`src/rtl/bi_mem_wm_arbiter_if.sv`:
```
// Requester and memory-side bundle for the round-robin BiMemWm arbiter.
// slave is the arbiter view; master is the clients-plus-memory view.
interface bi_mem_wm_arbiter_if #(
    parameter int PORTS  = 2,
    parameter int WIDTH  = 16,
    parameter int HEIGHT = 16,
    parameter int MASK   = 4
);
    localparam int AW = $clog2(HEIGHT);

    logic [PORTS-1:0]       req_i;
    logic [PORTS-1:0]       isWrite_i;
    logic [PORTS*MASK-1:0]  writeMask_i;
    logic [PORTS*AW-1:0]    addr_i;
    logic [PORTS*WIDTH-1:0] writeData_i;
    logic [PORTS-1:0]       gnt_o;
    logic [PORTS-1:0]       rValid_o;
    logic [WIDTH-1:0]       readData_o;
    logic                   memEnable_o;
    logic                   memIsWrite_o;
    logic [MASK-1:0]        memWriteMask_o;
    logic [AW-1:0]          memAddr_o;
    logic [WIDTH-1:0]       memWriteData_o;
    logic [WIDTH-1:0]       memReadData_i;
    logic                   memHold_i;

    modport slave (
        input  req_i, isWrite_i, writeMask_i, addr_i, writeData_i,
        input  memReadData_i, memHold_i,
        output gnt_o, rValid_o, readData_o,
        output memEnable_o, memIsWrite_o, memWriteMask_o,
        output memAddr_o, memWriteData_o
    );

    modport master (
        output req_i, isWrite_i, writeMask_i, addr_i, writeData_i,
        output memReadData_i, memHold_i,
        input  gnt_o, rValid_o, readData_o,
        input  memEnable_o, memIsWrite_o, memWriteMask_o,
        input  memAddr_o, memWriteData_o
    );
endinterface

```
`src/rtl/bi_mem_wm_arbiter.sv`:
```
// Round-robin arbiter sharing one write-masked single-port memory.
// Locks the selected requester across memHold_i stalls; routes reads back.
module bi_mem_wm_arbiter #(
    parameter int PORTS   = 2,
    parameter int WIDTH   = 16,
    parameter int HEIGHT  = 16,
    parameter int MASK    = 4,
    parameter int LATENCY = 1
) (
    input  logic              clk_i,
    input  logic              rst_i,
    bi_mem_wm_arbiter_if.slave bus
);
    localparam int AW = $clog2(HEIGHT);
    localparam int PW = $clog2(PORTS);

    typedef enum logic {
        IDLE,
        LOCKED
    } state_t;

    state_t          state;
    logic [PW-1:0]   prio;
    logic [PW-1:0]   lock_idx;
    logic [PW-1:0]   sel;
    logic [PW-1:0]   sel_hi;
    logic [PW-1:0]   sel_lo;
    logic            hit_hi;
    logic            any_req;
    logic            accept;
    logic [LATENCY-1:0] rp_valid;
    logic [PW-1:0]   rp_idx [LATENCY];

    // Lowest requester at or above prio, else lowest overall (the wrap).
    always_comb begin
        sel_hi = '0;
        sel_lo = '0;
        hit_hi = 1'b0;
        for (int j = PORTS - 1; j >= 0; j--) begin
            if (bus.req_i[j] && j >= int'(prio)) begin
                sel_hi = PW'(j);
                hit_hi = 1'b1;
            end
            if (bus.req_i[j]) begin
                sel_lo = PW'(j);
            end
        end
        if (rst_i) begin
            sel = '0;
        end else if (state == LOCKED) begin
            sel = lock_idx;
        end else begin
            sel = hit_hi ? sel_hi : sel_lo;
        end
    end

    assign any_req = (|bus.req_i) && !rst_i;
    assign accept  = any_req && !bus.memHold_i;

    assign bus.memEnable_o    = any_req;
    assign bus.memIsWrite_o   = bus.isWrite_i[sel];
    assign bus.memWriteMask_o = bus.writeMask_i[int'(sel)*MASK +: MASK];
    assign bus.memAddr_o      = bus.addr_i[int'(sel)*AW +: AW];
    assign bus.memWriteData_o = bus.writeData_i[int'(sel)*WIDTH +: WIDTH];
    assign bus.gnt_o          = accept ? (PORTS'(1) << sel) : '0;

    always_ff @(posedge clk_i) begin
        if (rst_i) begin
            state    <= IDLE;
            prio     <= '0;
            lock_idx <= '0;
            rp_valid <= '0;
        end else begin
            unique case (state)
                IDLE: begin
                    if (any_req && bus.memHold_i) begin
                        state    <= LOCKED;
                        lock_idx <= sel;
                    end
                end
                LOCKED: begin
                    if (accept) begin
                        state <= IDLE;
                    end
                end
                default: state <= IDLE;
            endcase
            if (accept) begin
                prio <= (sel == PW'(PORTS - 1)) ? '0 : sel + 1'b1;
            end
            rp_valid[0] <= accept && !bus.memIsWrite_o;
            for (int k = 1; k < LATENCY; k++) begin
                rp_valid[k] <= rp_valid[k-1];
            end
        end
    end

    always_ff @(posedge clk_i) begin
        rp_idx[0] <= sel;
        for (int k = 1; k < LATENCY; k++) begin
            rp_idx[k] <= rp_idx[k-1];
        end
    end

    assign bus.rValid_o = (rp_valid[LATENCY-1] && !rst_i)
                        ? (PORTS'(1) << rp_idx[LATENCY-1]) : '0;
    assign bus.readData_o = bus.memReadData_i;
endmodule

```
`src/flat_wrapper.sv`:
```
// flat-port wrapper written by rule: the top's interface ports become plain ports
module bi_mem_wm_arbiter_flat 
#(
    parameter int PORTS   = 2,
    parameter int WIDTH   = 16,
    parameter int HEIGHT  = 16,
    parameter int MASK    = 4,
    parameter int LATENCY = 1
)
  (clk_i, rst_i, bus_req_i, bus_isWrite_i, bus_writeMask_i, bus_addr_i, bus_writeData_i, bus_memReadData_i, bus_memHold_i, bus_gnt_o, bus_rValid_o, bus_readData_o, bus_memEnable_o, bus_memIsWrite_o, bus_memWriteMask_o, bus_memAddr_o, bus_memWriteData_o);
  bi_mem_wm_arbiter_if #(.PORTS(PORTS), .WIDTH(WIDTH), .HEIGHT(HEIGHT), .MASK(MASK)) bus_i ();
  input  logic clk_i;
  input  logic rst_i;
  input wire logic [$bits(bus_i.req_i)-1:0] bus_req_i;
  input wire logic [$bits(bus_i.isWrite_i)-1:0] bus_isWrite_i;
  input wire logic [$bits(bus_i.writeMask_i)-1:0] bus_writeMask_i;
  input wire logic [$bits(bus_i.addr_i)-1:0] bus_addr_i;
  input wire logic [$bits(bus_i.writeData_i)-1:0] bus_writeData_i;
  input wire logic [$bits(bus_i.memReadData_i)-1:0] bus_memReadData_i;
  input wire logic [$bits(bus_i.memHold_i)-1:0] bus_memHold_i;
  output wire logic [$bits(bus_i.gnt_o)-1:0] bus_gnt_o;
  output wire logic [$bits(bus_i.rValid_o)-1:0] bus_rValid_o;
  output wire logic [$bits(bus_i.readData_o)-1:0] bus_readData_o;
  output wire logic [$bits(bus_i.memEnable_o)-1:0] bus_memEnable_o;
  output wire logic [$bits(bus_i.memIsWrite_o)-1:0] bus_memIsWrite_o;
  output wire logic [$bits(bus_i.memWriteMask_o)-1:0] bus_memWriteMask_o;
  output wire logic [$bits(bus_i.memAddr_o)-1:0] bus_memAddr_o;
  output wire logic [$bits(bus_i.memWriteData_o)-1:0] bus_memWriteData_o;
  assign bus_i.req_i = bus_req_i;
  assign bus_i.isWrite_i = bus_isWrite_i;
  assign bus_i.writeMask_i = bus_writeMask_i;
  assign bus_i.addr_i = bus_addr_i;
  assign bus_i.writeData_i = bus_writeData_i;
  assign bus_i.memReadData_i = bus_memReadData_i;
  assign bus_i.memHold_i = bus_memHold_i;
  assign bus_gnt_o = bus_i.gnt_o;
  assign bus_rValid_o = bus_i.rValid_o;
  assign bus_readData_o = bus_i.readData_o;
  assign bus_memEnable_o = bus_i.memEnable_o;
  assign bus_memIsWrite_o = bus_i.memIsWrite_o;
  assign bus_memWriteMask_o = bus_i.memWriteMask_o;
  assign bus_memAddr_o = bus_i.memAddr_o;
  assign bus_memWriteData_o = bus_i.memWriteData_o;
  bi_mem_wm_arbiter #(.PORTS(PORTS), .WIDTH(WIDTH), .HEIGHT(HEIGHT), .MASK(MASK), .LATENCY(LATENCY)) u_core (.clk_i(clk_i), .rst_i(rst_i), .bus(bus_i));
endmodule
```
`config.mk`:
```
export PLATFORM = asap7
export DESIGN_NAME = bi_mem_wm_arbiter_flat
export DESIGN_NICKNAME = d
export VERILOG_FILES = /design/src/rtl/bi_mem_wm_arbiter_if.sv /design/src/rtl/bi_mem_wm_arbiter.sv /design/src/flat_wrapper.sv
export SDC_FILE = /design/constraint.sdc
export NUM_CORES = 1
export LEC_CHECK = 0
export BUFFER_PORTS_ARGS = -buffer_cell BUFx4_ASAP7_75t_R
export CORE_AREA = 1 1 6.9 7.1
export CORNER = TC
export DETAILED_ROUTE_END_ITERATION = 10
export DIE_AREA = 0 0 7.9 8.1
export GPL_TIMING_DRIVEN = 0
export PLACE_DENSITY = 0.8
export SLEW_MARGIN = 40
export SYNTH_ARGS = -nofsm -noshare
export SYNTH_HDL_FRONTEND = slang
export SYNTH_SLANG_ARGS = --single-unit
```
`constraint.sdc`:
```
# times in ps, capacitances in fF
create_clock -name clk_i -period 304 [get_ports clk_i]
set_input_delay 45.6 -clock clk_i [delete_from_list [all_inputs] [get_ports clk_i]]
set_output_delay 45.6 -clock clk_i [all_outputs]
set_load 5 [all_outputs]
```
* After elaboration in Yosys (flattened, before gate mapping)
Memories as Yosys holds them, arrays and structs flattened. Index checks and enable logic that the tools add are counted.
Storage, ports and cells: bits in registers 4, bits in latches 0, RAM bits 1, bits in read-only memories 0, word-level logic and storage cells 40, memories 1
Operators by class: add/sub/neg operators 1, multiply operators 0, div/mod/pow operators 0, $lt $le $gt $ge 2, eq/ne operators 0, shift-type cells 5, multiplexer cells 15, bitwise logic cells 1, reduce and logical (&&, ||, !) cells 11
Memories:
- u_core.rp_idx | depth 1, bits a word 1, read ports 1, clocked after Yosys merged registers in 0, write ports 1, RTL line bi_mem_wm_arbiter.sv:32 | logic [PW-1:0] rp_idx [LATENCY];
Operators by type and width (number):
- $shiftx 32x6->16 | 1
- $shiftx 8x4->4 | 2
- $mux 1 | 12
- $logic_and 1x1->1 | 6
- $mux 2 | 2
- $shl 1x1->2 const A | 2
- $logic_not 1->1 | 3
- $lt 1x2->1 const B | 1
- $pmux 1 s2 | 1
- $reduce_and 2->1 | 1
- $reduce_or 2->1 | 1
- $add 1x1->1 const B | 1
- $ge 1x1->1 const A | 1
- $not 1->1 | 1

* Depth between registers and ports, before layout
Gate-level depths: netlist of run 1.
depth after elaboration 10, mapped depth 6, depth with buffers taken out 4

* Worst setup path after synthesis of run 1
No wires, ideal clock.
path type register to output, start reg u_core.state, end out bus_memAddr_o[0], arrival time 209.2 ps, slack 49.2 ps, stages on the path, launching flop included 7, cells stage by stage DFFHQNx1 > NAND2x1 > OA22x2 > BUFx6f > NOR2x2 > BUFx6f > AO21x2
Between the ends: cells in the longest elaborated chain, start to end 3
Ends and longest elaborated chain:
- from (decl) | RTL line bi_mem_wm_arbiter.sv:22 | state_t state;
- from (signal assigned) | RTL line bi_mem_wm_arbiter.sv:69 | state <= IDLE;
- from (signal assigned) | RTL line bi_mem_wm_arbiter.sv:77 | state <= LOCKED;
- from (signal assigned) | RTL line bi_mem_wm_arbiter.sv:83 | state <= IDLE;
- $mux 1 | RTL line bi_mem_wm_arbiter.sv:50 | end else if (state == LOCKED) begin
- $mux 1 | RTL line bi_mem_wm_arbiter.sv:48 | if (rst_i) begin
- $shiftx 8x4->4 | RTL line bi_mem_wm_arbiter.sv:63 | assign bus.memAddr_o = bus.addr_i[int'(sel)*AW +: AW];
- to (decl) | RTL line flat_wrapper.sv:27 | output wire logic [$bits(bus_i.memAddr_o)-1:0] bus_memAddr_o;
Every way passes these cells.

* Worst setup path in the final report of run 1
start reg u_core.state, end out bus_memWriteData_o[9]
Between the ends: cells in the longest elaborated chain, start to end 3
Ends and longest elaborated chain:
- $mux 1 | RTL line bi_mem_wm_arbiter.sv:50
- $mux 1 | RTL line bi_mem_wm_arbiter.sv:48
- $shiftx 32x6->16 | RTL line bi_mem_wm_arbiter.sv:64 | assign bus.memWriteData_o = bus.writeData_i[int'(sel)*WIDTH +: WIDTH];
- to (decl) | RTL line flat_wrapper.sv:28 | output wire logic [$bits(bus_i.memWriteData_o)-1:0] bus_memWriteData_o;
Every way passes these cells.

==> results of run 1 <==
-- per-stage QoR --
| stage | setup WS, ps | cells | TNS (ps) | util (%) |
|---|---|---|---|---|
| floorplan | 49.21 | 103 | 0 | - |
| global placement | 15.18 | 247 | 0 | 65.53 |
| detailed placement | 12.75 | 247 | 0 | 65.53 |
| CTS | -4.785 | 256 | -4.785 | 69.57 |
| global route | -10.76 | 256 | -232.3 | 71.63 |
| finish | -3.145 | 256 | -35.32 | 71.63 |
-- cells in the final DEF (no fill, tap or decap) --
| cell type | count |
|---|---|
| NOR2x2 | 1 |
| AND2x2 | 2 |
| AO21x2 | 19 |
| BUFx12f | 3 |
| BUFx3 | 4 |
| NOR3x1 | 1 |
| BUFx4f | 1 |
| INVx1 | 3 |
| OA22x2 | 1 |
| NOR2x1 | 4 |
| OR3x1 | 2 |
| AND2x4 | 1 |
| AOI211x1 | 2 |
| OA211x2 | 2 |
| BUFx6f | 28 |
| AO21x1 | 6 |
| BUFx4 | 75 |
| NAND2x1 | 3 |
| BUFx2 | 22 |
| OA21x2 | 26 |
| DFFHQNx1 | 5 |
| AND3x1 | 1 |
-- timing repair --
| action | 4_1_cts | 5_1_grt |
|---|---|---|
| setup endpoints to repair | 19 | 25 |
| gates resized for setup | 27 | 27 |
| setup buffers | 5 | 1 |
| pin swaps | 3 | 2 |
-- synth_stat cells (all sizes together) --
library cell,instances,area [um^2]
AND2,3,0.3208
INV,3,0.1312
NOR2,5,0.4957
DFFHQN,5,1.458
NAND2,3,0.2624
OA21,26,2.654
BUF,24,2.274
AOI211,2,0.3499
OA22,1,0.1458
NOR3,1,0.1604
AND3,1,0.08748
OR3,2,0.1750
AO21,25,2.464
OA211,2,0.2333
-- cell families (layout without fill, tap and decap cells) --
kind of cell           count (synthesis)  count (layout)
AOI/OAI and AO/OA                     56              56
DFF                                    5               5
and+or+nand+nor                       15              15
buffers and inverters                 27             136
-- per-layer routing --
layer	vias up	wire length (um)	track usage [%]
M7	-	0	0
M1	564	-	-
M5	0	45	4.351
M6	0	0	0
M3	132	195	16.79
M4	61	75	6.057
M2	643	126	15.18
-- layout make-up --
cell class / count / area [um^2]
fillers: 178 / 9.827
well taps: 44 / 1.283
plain buffers: 23 / 2.362
multi-input cells: 71 / 7.348
inverters: 3 / 0.1312
flip-flops and latches: 5 / 1.458
repair buffers: 106 / 11.94
clock buffers: 4 / 0.2916
-- critical path: cells and delay by family, from the launching register on --
| kind | cells | cell delay (ps) |
|---|---|---|
| flip-flops | 1 | 59 |
| AND/OR/NAND/NOR | 2 | 47 |
| buffers and inverters | 2 | 47 |
| AO/OA/AOI/OAI | 2 | 68 |
-- path summary, 6_finish.rpt --
kind                                                   start  slack, ps                           end
worst max-delay path                 u_core.state$_SDFF_PP0_         -3         bus_memWriteData_o[9]
worst min-delay path                        bus_isWrite_i[1]         33    u_core.rp_valid$_SDFF_PP0_
worst max register to register      u_core.prio$_SDFFE_PP0P_         80    u_core.rp_valid$_SDFF_PP0_
worst min register to register  u_core.lock_idx$_SDFFE_PP0P_         59  u_core.lock_idx$_SDFFE_PP0P_
-- where the power goes --
part           switching [mW]  leakage [nW]  internal [mW]
combinational          0.0481          25.1         0.0686
clock                 0.00837         0.273         0.0132
sequential           0.000816          1.12         0.0211
-- flip-flops by register name (all words and copies together), names as in the netlist --
signal,flops
u_core.rp_valid,1
u_core.state,1
u_core.lock_idx,1
u_core.rp_idx,1
u_core.prio,1
==> metrics.txt, run 1 <==
Slew Limit Fails 0; die area 63.99 um^2; GRT Util Overall under 10%; largest family of logic cells by synthesized area compound AO/OA/AOI/OAI gates; initial core utilization 32.37%; hold path depth 2; worst-case reg-to-reg path depth 6; critical-path maximum fanout 10; hpwl dp about 400 um; first-pass GRT wire length 686 um; Setup Skew between 1 and 1.5 ps; worst hold slack between 30 and 40 ps; complex-gate fraction of the synthesized area roughly 52%; Clk pin slew, worst setup/hold paths roughly 12 ps; cts hold-fix bufs 0; Max Clk Rate between 3 and 4 GHz; Unique masters post-synth 20; period utilisation layout 101.0%; leak pwr about 26 nW; Total Nets Final between 200 and 300; CP Capture Type output port; design area about 25 um^2; Worst Hold Class in -> reg; simple-gate share of the synthesized area roughly 13%; IO Pins between 100 and 150; antenna-violating nets left 0; Worst Tran Pin Value a little under 50 ps; share of post-route cells with drive strength above 1 between 80 and 90%; final hold vios 0; failing checks setup timing; critical path arrival between 200 and 300 ps; Total Wirelength roughly 440 um; detailed-route DRC error count 0; PortBufs 100; gate count after technology mapping between 100 and 150; GRT overflow 0; synthesis-stage register bit count 5; drt first pass iters 2; P&R area growth vs syn 121.3%; vias per std cell around 5.5; setup ws final -3.145 ps; worst-skew pair later-pin latency approximately 36 ps; GP Congestion about 0.54; wire per inst ~1.7 um; Power, Total 0.1601 mW; number of global-route vias before repair between 1000 and 1500; Setup violations, final 22; Post-DP Area around 23 um^2; Synthesis Warnings 1; Slew HR 84.56%; Seq/Total Area, Yosys approximately an eighth; Num CTS Buffers 3; ANT cells 0; RSZ-0062 raised after global routing true; Synth Cell Area between 10 and 15 um^2; max incr delay on CP between 50 and 60 ps; XOR/XNOR share of the synthesized area 0%; core box area roughly 35 um^2; Worst path slowest cell DFFHQNx1; pin count of the biggest net entering global routing 11; minimum clock period around 300 ps; clock sinks 5; CTS HTree Levels 1; FP Rows 22; crit start category flip-flop; post-synthesis adder-cell area fraction 0%; CP Data Required Time about 260 ps; die width 7.900 um; Syn Nets 174; Clock Tree Buf Depth 2; kind of critical path reg -> out; Peak VDD IR ~0.0036 V; Worst path most repeated cell BUFx6f; CTS tree built; Syn Area/Cell approximately 0.11 um^2; Power Density about 6500 nW/um^2; outcome complete, but fails checks; DR iter-0 viols 15; worst-path cell chain NAND2x1, OA22x2, NOR2x2, BUFx6f, AO21x2, BUFx6f; DR vias 1400; Max-Cap Viols 0; CTS root buf BUFx2; Die H between 8 and 9 um
No activity file was read; power rests on OpenSTA's default activity.
==> run 2: changes to the inputs <==
Settings changed: TNS_END_PERCENT from default to 5.
==> metrics.txt, run 2 (synthesis results as in run 1) <==
DR vias roughly 1400; share of post-route cells with drive strength above 1 between 80% and 90%; worst-skew pair later-pin latency 36 ps; FP Rows 22; failing checks setup timing; minimum clock period around 300 ps; final hold vios 0; Power Density between 6000 and 7000 nW/um^2; Max-Cap Viols 0; RSZ-0062 raised after global routing true; P&R area growth vs syn 120.5%; worst setup path startpoint u_core.prio$_SDFFE_PP0P_; Worst Tran Pin Value ~50 ps; crit start category flip-flop; CTS HTree Levels 1; Worst Setup EP bus_memIsWrite_o; Clk pin slew, worst setup/hold paths 12 ps; first-pass GRT wire length just under 700 um; GRT overflow 0; CP Capture Type output port; Power, Total between 0.15 and 0.2 mW; commonest non-fill, non-tap cell in the layout BUFx4; Setup Skew 1.332 ps; Slew Limit Fails 0; hold path depth 2; Die H 8.100 um; R2R setup slack just under 100 ps; GRT Util Overall roughly 8.6%; Clock Tree Buf Depth 2; die width between 7 and 8 um; wire per inst ~1.7 um; critical path arrival approximately 260 ps; die area around 64 um^2; antenna-violating nets left 0; pin count of the biggest net entering global routing 11; hpwl dp just under 400 um; CP Data Required Time about 260 ps; kind of critical path reg -> out; Peak VDD IR 0.003677 V; Reg-to-Reg Start u_core.prio$_SDFFE_PP0P_; setup ws final -4.230 ps; core box area ~35 um^2; Total Nets Final 283; vias per std cell roughly 5.6; Max Clk Rate roughly 3.2 GHz; worst-case reg-to-reg path depth 5; critical-path maximum fanout 5; detailed-route DRC error count 0; commonest cells after routing, fill and taps aside BUFx4, BUFx6f, OA21x2, BUFx2, AO21x2; reg-to-reg endpoint u_core.rp_valid$_SDFF_PP0_; Final Non-Filler Cells ~260; cts hold-fix bufs 0; filler instances 180; CTS root buf BUFx2; Slew HR between 80% and 90%; GP Congestion 0.5363; Setup violations, final 25; outcome complete, but fails checks; initial core utilization roughly 32%; leak pwr 26.39 nW; PortBufs 100; CTS tree built; ANT cells 0; Num CTS Buffers 3; drt first pass iters 2; Inst Count DP about 250; clock sinks 5; number of global-route vias before repair ~1500; Total Wirelength 442 um; period utilisation layout 101.4%; Worst Hold Class in -> reg; IO Pins approximately 120; DR iter-0 viols 8
==> run 2: changes by cell type in the layout (fill, tap and decap cells not counted) <==
| cell | before | now |
|---|---|---|
| BUFx3 | 4 | 3 |
==> run 2: final cells by class <==
class                      count  area (um^2)  area share [%]
timing repair buffer         105        11.85           47.94
multi-input combinational     71        7.348           29.72
buffer                        23        2.362           9.552
sequential                     5        1.458           5.896
tap                           44        1.283           5.189
clock buffer                   4       0.2916           1.179
inverter                       3       0.1312          0.5307
==> run 2: through the flow <==
stage	area (um^2)	util, %	worst slack, ps	hold WS [ps]	TNS, ps
2_1_floorplan	11.21	-	49.21	48.52	0
3_3_place_gp	22.70	65.53	15.18	58.22	0
3_5_place_dp	22.70	65.53	12.75	58.39	0
4_1_cts	24.03	69.36	-6.350	31.82	-22.14
5_1_grt	24.73	71.38	-11.97	31.84	-247.7
6_report	24.73	71.38	-4.230	32.51	-63.60
==> run 2: what timing repair did <==
| item | CTS | global route |
|---|---|---|
| resized for setup | 23 | 31 |
| setup endpoints to repair | 19 | 25 |
| setup buffers | 5 | 0 |
| pin swaps | 3 | 9 |
==> run 2: critical path, cell delays in order, from the launching register on <==
cell and delay (ps):
DFFHQNx1 56, AND2x4 26, OA22x2 42, BUFx3 28, OA21x2 25, AO21x1 25, BUFx6f 21
==> run 2: how the worst min path moves through the flow <==
stage	startpoint	to	slack [ps]
3_5_place_dp	u_core.lock_idx$_SDFFE_PP0P_	u_core.lock_idx$_SDFFE_PP0P_	58
6_report	bus_isWrite_i[1]	u_core.rp_valid$_SDFF_PP0_	33
5_1_grt	bus_isWrite_i[1]	u_core.rp_valid$_SDFF_PP0_	32
4_1_cts	bus_isWrite_i[1]	u_core.rp_valid$_SDFF_PP0_	32
3_3_place_gp	u_core.lock_idx$_SDFFE_PP0P_	u_core.lock_idx$_SDFFE_PP0P_	58
2_1_floorplan	bus_isWrite_i[1]	u_core.rp_valid$_SDFF_PP0_	49
==> run 2: power breakdown <==
group / switching (mW) / internal [mW] / leakage [nW]
sequential: 0.000820 / 0.0211 / 1.12
clock: 0.00820 / 0.0131 / 0.273
combinational: 0.0480 / 0.0682 / 25.0
==> run 2: routing by layer <==
metal / vias up / share of wire [%] / wire length (um) / global-route usage (%)
M1: 562 / - / - / -
M2: 647 / 28 / 125 / 15.38
M3: 146 / 43 / 192 / 16.59
M4: 61 / 18 / 79 / 5.989
M5: 0 / 10 / 46 / 4.351
M6: 0 / 0 / 0 / 0
M7: - / 0 / 0 / 0
